File: config.mk
export PLATFORM = asap7
export DESIGN_NAME = alu_nbit_flat
export DESIGN_NICKNAME = d
export VERILOG_FILES = /design/src/rtl/alu_pkg.sv /design/src/rtl/alu_nbit_if.sv /design/src/rtl/alu_addsub_n.sv /design/src/rtl/alu_nbit.sv /design/src/flat_wrapper.sv
export SDC_FILE = /design/constraint.sdc
export NUM_CORES = 1
export LEC_CHECK = 0
export BUFFER_PORTS_ARGS = -buffer_cell BUFx2_ASAP7_75t_R
export CAP_MARGIN = 10
export CORE_MARGIN = 2
export CORE_UTILIZATION = 50
export CORNER = BC
export CTS_CLUSTER_DIAMETER = 40
export CTS_CLUSTER_SIZE = 25
export DETAILED_ROUTE_END_ITERATION = 10
export GPL_TIMING_DRIVEN = 0
export PLACE_DENSITY = 0.76
export SYNTH_ARGS = -nofsm -noshare
export SYNTH_HDL_FRONTEND = slang
export SYNTH_SLANG_ARGS = --single-unit
File: constraint.sdc
# times in ps, capacitances in fF
create_clock -name clk -period 600 [get_ports clk]
set_input_delay 30 -clock clk [delete_from_list [all_inputs] [get_ports clk]]
set_output_delay 30 -clock clk [all_outputs]
set_load 1 [all_outputs]
File: src/rtl/alu_pkg.sv
// Shared opcode definitions for the n-bit ALU: class select and per-class operation codes.
package alu_pkg;

  typedef logic [2:0] op_t;

  localparam logic ARITH = 1'b0;
  localparam logic LOGIC = 1'b1;

  // Arithmetic class
  localparam op_t OP_ADD   = 3'b000;
  localparam op_t OP_SUB   = 3'b001;
  localparam op_t OP_INC   = 3'b010;
  localparam op_t OP_DEC   = 3'b011;
  localparam op_t OP_NEG   = 3'b100;
  localparam op_t OP_SHL   = 3'b101;
  localparam op_t OP_SHR   = 3'b110;
  localparam op_t OP_PASSA = 3'b111;

  // Logic class
  localparam op_t OP_AND   = 3'b000;
  localparam op_t OP_OR    = 3'b001;
  localparam op_t OP_XOR   = 3'b010;
  localparam op_t OP_NAND  = 3'b011;
  localparam op_t OP_NOR   = 3'b100;
  localparam op_t OP_XNOR  = 3'b101;
  localparam op_t OP_NOTA  = 3'b110;
  localparam op_t OP_PASSB = 3'b111;

endpackage

File: src/rtl/alu_nbit_if.sv
// Operand/result bundle for alu_nbit; the master drives operands, the slave returns registered results.
interface alu_nbit_if #(parameter int n = 8);
  import alu_pkg::*;

  logic [n-1:0] a;
  logic [n-1:0] b;
  op_t          sel;
  logic         control;
  logic [n-1:0] y;
  logic         cout;

  modport master (output a, b, sel, control, input y, cout);
  modport slave  (input a, b, sel, control, output y, cout);
endinterface

File: src/rtl/alu_addsub_n.sv
// n-bit adder with carry-in and optional inversion of the second operand.
module alu_addsub_n #(
  parameter int n = 8
) (
  input  logic [n-1:0] a,
  input  logic [n-1:0] b,
  input  logic         invert_b,
  input  logic         cin,
  output logic [n-1:0] sum,
  output logic         carry
);

  logic [n-1:0] b_eff;
  logic [n:0]   total;

  // One extra bit so the carry out falls naturally into bit n.
  always_comb begin
    b_eff = invert_b ? ~b : b;
    total = {1'b0, a} + {1'b0, b_eff} + {{n{1'b0}}, cin};
  end

  assign sum   = total[n-1:0];
  assign carry = total[n];

endmodule

File: src/rtl/alu_nbit.sv
// Parameterised n-bit ALU: arithmetic and logic classes, result and carry registered one cycle later.
module alu_nbit
  import alu_pkg::*;
#(
  parameter int n = 8
) (
  input  logic        clk,
  input  logic        rst,
  alu_nbit_if.slave   bus
);

  logic [n-1:0] add_x;
  logic [n-1:0] add_b;
  logic         add_inv;
  logic         add_cin;
  logic [n-1:0] add_sum;
  logic         add_carry;

  logic [n-1:0] next_y;
  logic         next_cout;
  logic [n-1:0] y_q;
  logic         cout_q;

  // ADD/SUB/INC/DEC/NEG share one adder; DEC adds all-ones, NEG computes 0 + ~a + 1.
  always_comb begin
    add_x   = bus.a;
    add_b   = bus.b;
    add_inv = 1'b0;
    add_cin = 1'b0;
    case (bus.sel)
      OP_SUB: begin add_inv = 1'b1; add_cin = 1'b1; end
      OP_INC: begin add_b = '0; add_cin = 1'b1; end
      OP_DEC: begin add_b = '0; add_inv = 1'b1; end
      OP_NEG: begin add_x = '0; add_b = bus.a; add_inv = 1'b1; add_cin = 1'b1; end
      default: ;
    endcase
  end

  alu_addsub_n #(.n(n)) u_addsub (
    .a        (add_x),
    .b        (add_b),
    .invert_b (add_inv),
    .cin      (add_cin),
    .sum      (add_sum),
    .carry    (add_carry)
  );

  always_comb begin
    next_y    = '0;
    next_cout = 1'b0;
    if (bus.control == ARITH) begin
      case (bus.sel)
        OP_SHL:   begin next_y = {bus.a[n-2:0], 1'b0}; next_cout = bus.a[n-1]; end
        OP_SHR:   begin next_y = {1'b0, bus.a[n-1:1]}; next_cout = bus.a[0]; end
        OP_PASSA: next_y = bus.a;
        default:  begin next_y = add_sum; next_cout = add_carry; end
      endcase
    end else begin
      case (bus.sel)
        OP_AND:   next_y = bus.a & bus.b;
        OP_OR:    next_y = bus.a | bus.b;
        OP_XOR:   next_y = bus.a ^ bus.b;
        OP_NAND:  next_y = ~(bus.a & bus.b);
        OP_NOR:   next_y = ~(bus.a | bus.b);
        OP_XNOR:  next_y = ~(bus.a ^ bus.b);
        OP_NOTA:  next_y = ~bus.a;
        default:  next_y = bus.b;
      endcase
    end
  end

  always_ff @(posedge clk) begin
    if (rst) begin
      y_q    <= '0;
      cout_q <= 1'b0;
    end else begin
      y_q    <= next_y;
      cout_q <= next_cout;
    end
  end

  assign bus.y    = y_q;
  assign bus.cout = cout_q;

endmodule

File: src/flat_wrapper.sv
// flat-port wrapper written by rule: the top's interface ports become plain ports
module alu_nbit_flat import alu_pkg::*;
#(
  parameter int n = 8
)
  (clk, rst, bus_a, bus_b, bus_sel, bus_control, bus_y, bus_cout);
  alu_nbit_if #(.n(n)) bus_i ();
  input  logic clk;
  input  logic rst;
  input wire logic [$bits(bus_i.a)-1:0] bus_a;
  input wire logic [$bits(bus_i.b)-1:0] bus_b;
  input wire logic [$bits(bus_i.sel)-1:0] bus_sel;
  input wire logic [$bits(bus_i.control)-1:0] bus_control;
  output wire logic [$bits(bus_i.y)-1:0] bus_y;
  output wire logic [$bits(bus_i.cout)-1:0] bus_cout;
  assign bus_i.a = bus_a;
  assign bus_i.b = bus_b;
  assign bus_i.sel = bus_sel;
  assign bus_i.control = bus_control;
  assign bus_y = bus_i.y;
  assign bus_cout = bus_i.cout;
  alu_nbit #(.n(n)) u_core (.clk(clk), .rst(rst), .bus(bus_i));
endmodule
==> results_dict.tcl, run 1 <==
set metrics [dict create \
    outcome "finished clean" \
    drt-wirelength-per-cell_um 2.24 \
    ys_ff_latch 9 \
    clkTransAtPathRegs_ps 12 \
    diodes 0 \
    finalCritPeriodShare_pct 63.2 \
    dp_hpwl_um 731 \
    cp-end-kind "flip-flop" \
    cts_root_buf "BUFx2" \
    hold_viol_final 0 \
    die_h_um 12.4 \
    tightest_slew_ps 68.5 \
    clock_sinks 9 \
    period_minus_slack_ps 379 \
    worstPathRequired_ps 626 \
    row_count 30 \
    drt_iter0_drc 150 \
    syn_nets 371 \
    fmax_mhz 2640 \
    syn_area_per_cell_um2 0.101 \
    preCtsSetupSlack_ps 189 \
    p_per_area_nw_per_um2 3760 \
    synthesis.area_um2 35.2 \
    synth_cell_types 36 \
    tritoncts "built" \
    gp_congestion 0.604 \
    cts_hold_buf 0 \
    synthArstFlopShare_pct 0 \
    stdcell_count 430 \
    ys.flop_type "DFFHQNx1" \
    cts_buffer_depth 2 \
    crit_path_cell_trace "BUFx2 -> BUFx2 -> BUFx2 -> BUFx2 -> BUFx2 -> BUFx3 -> BUFx2 -> AND3x1 -> OR2x2 -> FAx1 -> INVx1 -> FAx1 -> INVx1 -> AO31x2 -> XOR2x1 -> AO221x1 -> OA211x2" \
    tns_ps 0 \
    holdCritPathClass "input port to flip-flop" \
    yosys_warnings 1 \
    synthTopCellsByCount "36 x AO21x1, 33 x INVx1, 29 x BUFx2" \
    design_area_um2 38.6 \
    area_growth_pct 9.74 \
    postCtsSetupBuffers 0 \
    path_class "input port to flip-flop" \
    io-pin-count 31 \
    routed-via-count 3480 \
    worst_path_max_delay_cell "BUFx2" \
    whs_ps 29.1 \
    place_area_um2 38.3 \
    p_leak_uw 0.0244 \
    io_buffers 19 \
    crit_family "buffers and inverters" \
    cts_htree_levels 1 \
    gr-total-overflow 0 \
    syn_inst 347 \
    cts_buffers 3 \
    first_global_vias 3012 \
    rsz0062_at_grt "false" \
    vias_per_cell 8.09 \
    hold_path_depth 3 \
    drive_gt1_share_pct 40.5 \
    nets 395 \
    maxCapViolCount 0 \
    initial_core_util_pct 52.2 \
    ir_worst_vdd_mv 0.861 \
    slew-limit-headroom_pct 78.6 \
    grtUsageTotal_pct 7.32 \
    cts_resized 0 \
    core_area_um2 67.4 \
    yosysTopAreaCell "AO21x1" \
    antenna_left 0 \
    hp-start "rst" \
    worst_slack_ps 221 \
    crit_path_start_kind "input port" \
    die_w_um 12.4 \
    drc 0 \
    max_stage_delay_ps 30 \
    critPathBufInv 9 \
    arrival_ps 405 \
    hold-path-endpoint "u_core.bus.y[2]$_SDFF_PP0_" \
    maxSlewViolCount 0 \
    grt_pass1_wl_um 1490 \
    synth_top_area_share_pct 8.95 \
    setup_viol 0 \
    place_inst 426 \
    ys_seq_area_share_pct 7.46 \
    yosysMostFrequentCell "AO21x1" \
    first_pass_iters 4 \
    die_area_um2 153 \
    cpMostUsedCell "BUFx2" \
    cp_max_fo 10 \
    synthTopCellsByArea "AO21x1 9.0%, DFFHQNx1 7.5%, OR3x1 7.0%" \
    routed_wl_um 963 \
    grt_max_degree 11 \
]
placed cells by master (no fill, tap or decap), types with 2 or more instances in the layout:
cell / n
BUFx2: 52
AO21x1: 36
INVx1: 33
OR3x1: 28
AND2x2: 22
AND3x1: 22
OA21x2: 21
OA211x2: 20
NAND2x1: 18
OR2x2: 13
NOR2x1: 11
AO32x1: 11
OAI21x1: 10
AO221x1: 10
XNOR2x2: 9
DFFHQNx1: 9
AOI21x1: 6
AOI22x1: 5
OR4x1: 5
AND4x1: 5
AO22x1: 5
BUFx3: 3
AO31x2: 2
FAx1: 2
power breakdown:
part,total [uW],switching (uW),internal [uW]
clock network,16.3,7.45,8.80
logic,102,51.3,50.2
registers,27.4,0.740,26.6
final cells by class:
cell class                 count  area [um^2]
multi-input combinational    270         28.3
inverter                      34         1.50
timing repair buffer          19         1.39
tap                           60         1.75
fill                         413         28.8
sequential                     9         2.62
clock buffer                   4        0.292
buffer                        34         2.78
registers in the layout, summed over array words and instances, names as in the netlist:
name / count
u_core.bus.cout: 1
u_core.bus.y: 8
tightest hold or removal path: stages:
cell and delay (ps):
BUFx2 17, AO21x1 14, AOI21x1 6
kinds of logic after synthesis:
family                   after synthesis  synth area share [%]
adder cells (fa/ha/maj)                3                  1.53
AND/OR/NAND/NOR                      126                  32.0
AO/OA/AOI/OAI                        131                  42.2
flip-flops                             9                  7.46
XOR/XNOR                              10                  4.60
buffers and inverters                 68                  12.2
per-layer routing:
metal,GRT usage [%],routed length (um),vias to the layer above
M6,0,0,0
M4,1.78,153,49
M3,14.3,443,353
M7,0,0,-
M2,17.6,328,1777
M1,-,-,1301
M5,1.64,38,0
worst max-delay path by stage:
stage / cells past startpoint / startpoint / endpoint
6_report: 17 / bus_sel[2] / u_core.bus.y[4]$_SDFF_PP0_
5_1_grt: 17 / bus_sel[2] / u_core.bus.y[4]$_SDFF_PP0_
4_1_cts: 17 / bus_sel[2] / u_core.bus.y[4]$_SDFF_PP0_
2_1_floorplan: 16 / bus_sel[2] / u_core.bus.y[4]$_SDFF_PP0_
3_3_place_gp: 17 / bus_sel[2] / u_core.bus.y[4]$_SDFF_PP0_
3_5_place_dp: 17 / bus_sel[2] / u_core.bus.y[4]$_SDFF_PP0_
stage by stage:
stage | total power (uW) | util (%)
after floorplan | 113 | -
after global placement | 128 | 56.9
after detailed placement | 128 | 56.9
after CTS | 144 | 57.3
after global routing | 150 | 57.3
final | 145 | 57.3
(Power assumes the default switching activity.)
==> run 2: changes to the inputs <==
Clock period 600 ps to 360 ps, I/O delays scaled along.
==> results_dict.tcl, run 2 (synthesized netlist as in run 1, its figures left out) <==
set metrics [dict create \
    nets 394 \
    wl_m4_um 148 \
    cp-endpoint "u_core.bus.y[4]$_SDFF_PP0_" \
    grtUsageTotal_pct 7.26 \
    gr-total-overflow 0 \
    worst_slack_ps 8.32 \
    first_pass_iters 4 \
    most-common-layout-cells "51 x BUFx2, 36 x AO21x1, 33 x INVx1" \
    drive_gt1_share_pct 40.4 \
    drc 0 \
    gp_congestion 0.604 \
    setup_viol 0 \
    final_common_cell "BUFx2" \
    rsz0062_at_grt "false" \
    row_count 30 \
    p_leak_uw 0.0243 \
    routed-via-count 3421 \
    worstPathRequired_ps 387 \
    worst_path_max_delay_cell "BUFx2" \
    grt_max_degree 20 \
    die_w_um 12.4 \
    tightest_slew_ps 70.8 \
    wl_m2_um 323 \
    path_class "input port to flip-flop" \
    postCtsSetupBuffers 0 \
    hold_viol_final 0 \
    routed_wl_um 941 \
    wl_m3_um 435 \
    initial_core_util_pct 52.2 \
    cts_buffers 3 \
    ir_worst_vdd_mv 1.43 \
    io_buffers 19 \
    drt-wirelength-per-cell_um 2.19 \
    crit_path_start_kind "input port" \
    die_area_um2 153 \
    p_per_area_nw_per_um2 6260 \
    maxCapViolCount 0 \
    finalCritPeriodShare_pct 97.7 \
    period_minus_slack_ps 352 \
    arrival_ps 378 \
    die_h_um 12.4 \
    maxSlewViolCount 0 \
    crit_path_cell_trace "BUFx2 -> BUFx2 -> BUFx2 -> BUFx2 -> BUFx3 -> BUFx2 -> AND3x1 -> OR2x2 -> FAx1 -> INVx1 -> FAx1 -> INVx1 -> AO31x2 -> XOR2x1 -> AO221x1 -> OA211x2" \
    vias_per_cell 7.97 \
    largest_reg_flops 8 \
    diodes 0 \
    cts_htree_levels 1 \
    outcome "finished clean" \
    clock_sinks 9 \
    io-pin-count 31 \
    cts_root_buf "BUFx2" \
    area_growth_pct 9.53 \
    tritoncts "built" \
    fmax_mhz 2840 \
    cp-end-kind "flip-flop" \
    dp_hpwl_um 731 \
    power_uw 241 \
    cpMostUsedCell "BUFx2" \
    whs_ps 16.7 \
    cts_resized 0 \
    cts_buffer_depth 2 \
    cp_max_fo 19 \
    max_stage_delay_ps 34 \
    clkTransAtPathRegs_ps 12 \
    antenna_left 0 \
    preCtsSetupSlack_ps -38.6 \
    tns_ps 0 \
    grt_pass1_wl_um 1480 \
    first_global_vias 2997 \
    core_area_um2 67.4 \
    holdCritPathClass "input port to flip-flop" \
    critPathLaunch "bus_sel[2]" \
    drt_iter0_drc 208 \
    slew-limit-headroom_pct 77.9 \
]
[run 2: repair_timing]
action / 4_1_cts / 5_1_grt
endpoints found under the hold margin: 0 / 0
setup endpoints to repair: 1 / 0
hold buffers: 0 / 0
[run 2: area by class of cell]
cell class	instances	area (um^2)
Fill cell	413	28.8
Multi-Input combinational cell	270	28.3
Buffer	33	2.71
Sequential cell	9	2.62
Tap cell	60	1.75
Inverter	34	1.50
Timing Repair Buffer	19	1.39
Clock buffer	4	0.292
[run 2: metal layers]
| layer | GRT usage (%) | vias up | part of all wire (%) |
|---|---|---|---|
| M5 | 1.64 | 0 | 3.5 |
| M2 | 17.5 | 1743 | 34 |
| M1 | - | 1299 | - |
| M3 | 14.2 | 340 | 46 |
| M7 | 0 | - | 0 |
| M4 | 1.78 | 39 | 16 |
| M6 | 0 | 0 | 0 |
[run 2: stage by stage]
step | instance area, um^2 | utilization, % | std cells
3_3_place_gp | 38.3 | 56.9 | 426
6_report | 38.5 | 57.2 | 429
2_1_floorplan | 35.2 | - | 347
3_5_place_dp | 38.3 | 56.9 | 426
4_1_cts | 38.5 | 57.2 | 429
5_1_grt | 38.5 | 57.2 | 429
[run 2: worst min-delay path by stage]
stage / startpoint / to / slack, ps / depth (start not counted)
after detailed placement: rst / u_core.bus.y[2]$_SDFF_PP0_ / 47 / 3
after CTS: rst / u_core.bus.y[2]$_SDFF_PP0_ / 15 / 3
after global routing: rst / u_core.bus.y[2]$_SDFF_PP0_ / 15 / 3
after floorplan: bus_b[1] / u_core.bus.y[1]$_SDFF_PP0_ / 35 / 3
final: rst / u_core.bus.y[2]$_SDFF_PP0_ / 17 / 3
after global placement: rst / u_core.bus.y[2]$_SDFF_PP0_ / 47 / 3
[run 2: critical path: cells and delay by family]
family          cells  cell delay [ps]
compound gates      3               67
xor+xnor            1               18
fa+ha+maj           2               43
buf+inv             8              190
simple gates        2               34
[run 2: where the power goes]
group	internal [uW]	leakage, uW	switching, uW
sequential	44.4	0.00143	1.23
clock	14.7	0.000174	12.6
combinational	83.5	0.0227	85.0
==> run 3: changes to the inputs <==
Settings changed: CORE_MARGIN 2 to not set.
==> results_dict.tcl, run 3 (synthesized netlist as in run 1, its figures left out) <==
set metrics [dict create \
    outcome "finished clean" \
    tightest_slew_ps 70.1 \
    final_common_cell "BUFx2" \
    first_global_vias 2982 \
    crit_path_cell_trace "BUFx2 -> BUFx2 -> BUFx2 -> BUFx2 -> BUFx3 -> BUFx2 -> AND3x1 -> OR2x2 -> FAx1 -> INVx1 -> FAx1 -> INVx1 -> AO31x2 -> XOR2x1 -> AO221x1 -> OA211x2" \
    routed_wl_um 930 \
    maxCapViolCount 0 \
    cts_resized 0 \
    io-pin-count 31 \
    most-common-layout-cells "51 x BUFx2, 36 x AO21x1, 33 x INVx1" \
    maxSlewViolCount 0 \
    gr-total-overflow 0 \
    finalCritPeriodShare_pct 97.5 \
    tns_ps 0 \
    setup_viol 0 \
    cts_htree_levels 1 \
    cts_hold_buf 0 \
    die_area_um2 108 \
    postCtsSetupBuffers 0 \
    path_class "input port to flip-flop" \
    clkTransAtPathRegs_ps 12 \
    gp_congestion 0.583 \
    rsz0062_at_grt "false" \
    crit_path_start_kind "input port" \
    cp-end-kind "flip-flop" \
    hold-path-endpoint "u_core.bus.y[2]$_SDFF_PP0_" \
    hold_path_depth 3 \
    fmax_mhz 2850 \
    largest_reg_flops 8 \
    die_w_um 10.4 \
    grtUsageTotal_pct 10.2 \
    slew-limit-headroom_pct 78.1 \
    row_count 30 \
    initial_core_util_pct 52.2 \
    first_pass_iters 4 \
    period_minus_slack_ps 351 \
    antenna_left 0 \
    die_h_um 10.4 \
    diodes 0 \
    hp-start "rst" \
    hold_viol_final 0 \
    clock_sinks 9 \
    drc 0 \
    grt_max_degree 20 \
    cp_max_fo 19 \
    worstPathRequired_ps 386 \
    cts_root_buf "BUFx2" \
    vias_per_cell 8.15 \
    worst_slack_ps 9.07 \
    grt_pass1_wl_um 1450 \
    cts_buffer_depth 2 \
    area_growth_pct 9.53 \
    nFillCells 394 \
    whs_ps 17.4 \
    drt_iter0_drc 83 \
    cpMostUsedCell "BUFx2" \
    routed-via-count 3496 \
    worst_path_max_delay_cell "BUFx2" \
    max_stage_delay_ps 34 \
    nets 394 \
    ff_latch_area_um2 2.62 \
    power_uw 242 \
    cts_buffers 3 \
    tritoncts "built" \
    arrival_ps 377 \
    core_area_um2 67.4 \
    holdCritPathClass "input port to flip-flop" \
    drive_gt1_share_pct 40.4 \
    multi_input_area_um2 28.3 \
    io_buffers 19 \
    p_leak_uw 0.0243 \
    p_per_area_nw_per_um2 6270 \
    ir_worst_vdd_mv 1.45 \
    preCtsSetupSlack_ps -38.0 \
    dp_hpwl_um 705 \
    finish.utilization_pct 57.2 \
    drt-wirelength-per-cell_um 2.17 \
]
run 3: cell counts in the layout (fill, tap and decap cells not counted):
No cell type changed its count.
run 3: worst max-delay path: cells and delay by family:
kind	cells	cell delay, ps
compound gates	3	67
xor+xnor	1	18
fa+ha+maj	2	42
buf+inv	8	189
simple gates	2	33
run 3: power breakdown:
part	switching (uW)	total, uW	internal (uW)
Sequential	1.24	45.6	44.4
Clock	12.5	27.1	14.7
Combinational	85.3	169	83.5
Total	99.0	242	143
run 3: worst max path at each step:
stage               start                    endpoint  depth (start not counted)  slack (ps)
2_1_floorplan  bus_sel[2]  u_core.bus.y[4]$_SDFF_PP0_                         16          10
3_3_place_gp   bus_sel[2]  u_core.bus.y[4]$_SDFF_PP0_                         17         -36
3_5_place_dp   bus_sel[2]  u_core.bus.y[4]$_SDFF_PP0_                         17         -38
4_1_cts        bus_sel[2]  u_core.bus.y[4]$_SDFF_PP0_                         16          15
5_1_grt        bus_sel[2]  u_core.bus.y[4]$_SDFF_PP0_                         16           4
6_report       bus_sel[2]  u_core.bus.y[4]$_SDFF_PP0_                         16           9
run 3: cell type report:
| cell class | instances | share of cell area, % |
|---|---|---|
| repair buffers | 19 | 3.59 |
| flip-flops and latches | 9 | 6.81 |
| multi-input cells | 270 | 73.4 |
| inverters | 34 | 3.90 |
| well taps | 60 | 4.54 |
| clock buffers | 4 | 0.757 |
| plain buffers | 33 | 7.04 |
run 3: stage by stage:
step	cells	cell area [um^2]
2_1_floorplan	347	35.2
3_3_place_gp	426	38.3
3_5_place_dp	426	38.3
4_1_cts	429	38.5
5_1_grt	429	38.5
6_report	429	38.5
run 3: metal layers:
layer	track usage (%)	vias to the layer above	wire length, um
M1	-	1299	-
M6	0	0	0
M4	2.42	33	137
M7	0	-	0
M5	1.97	0	24
M2	24.3	1795	323
M3	20.3	369	444
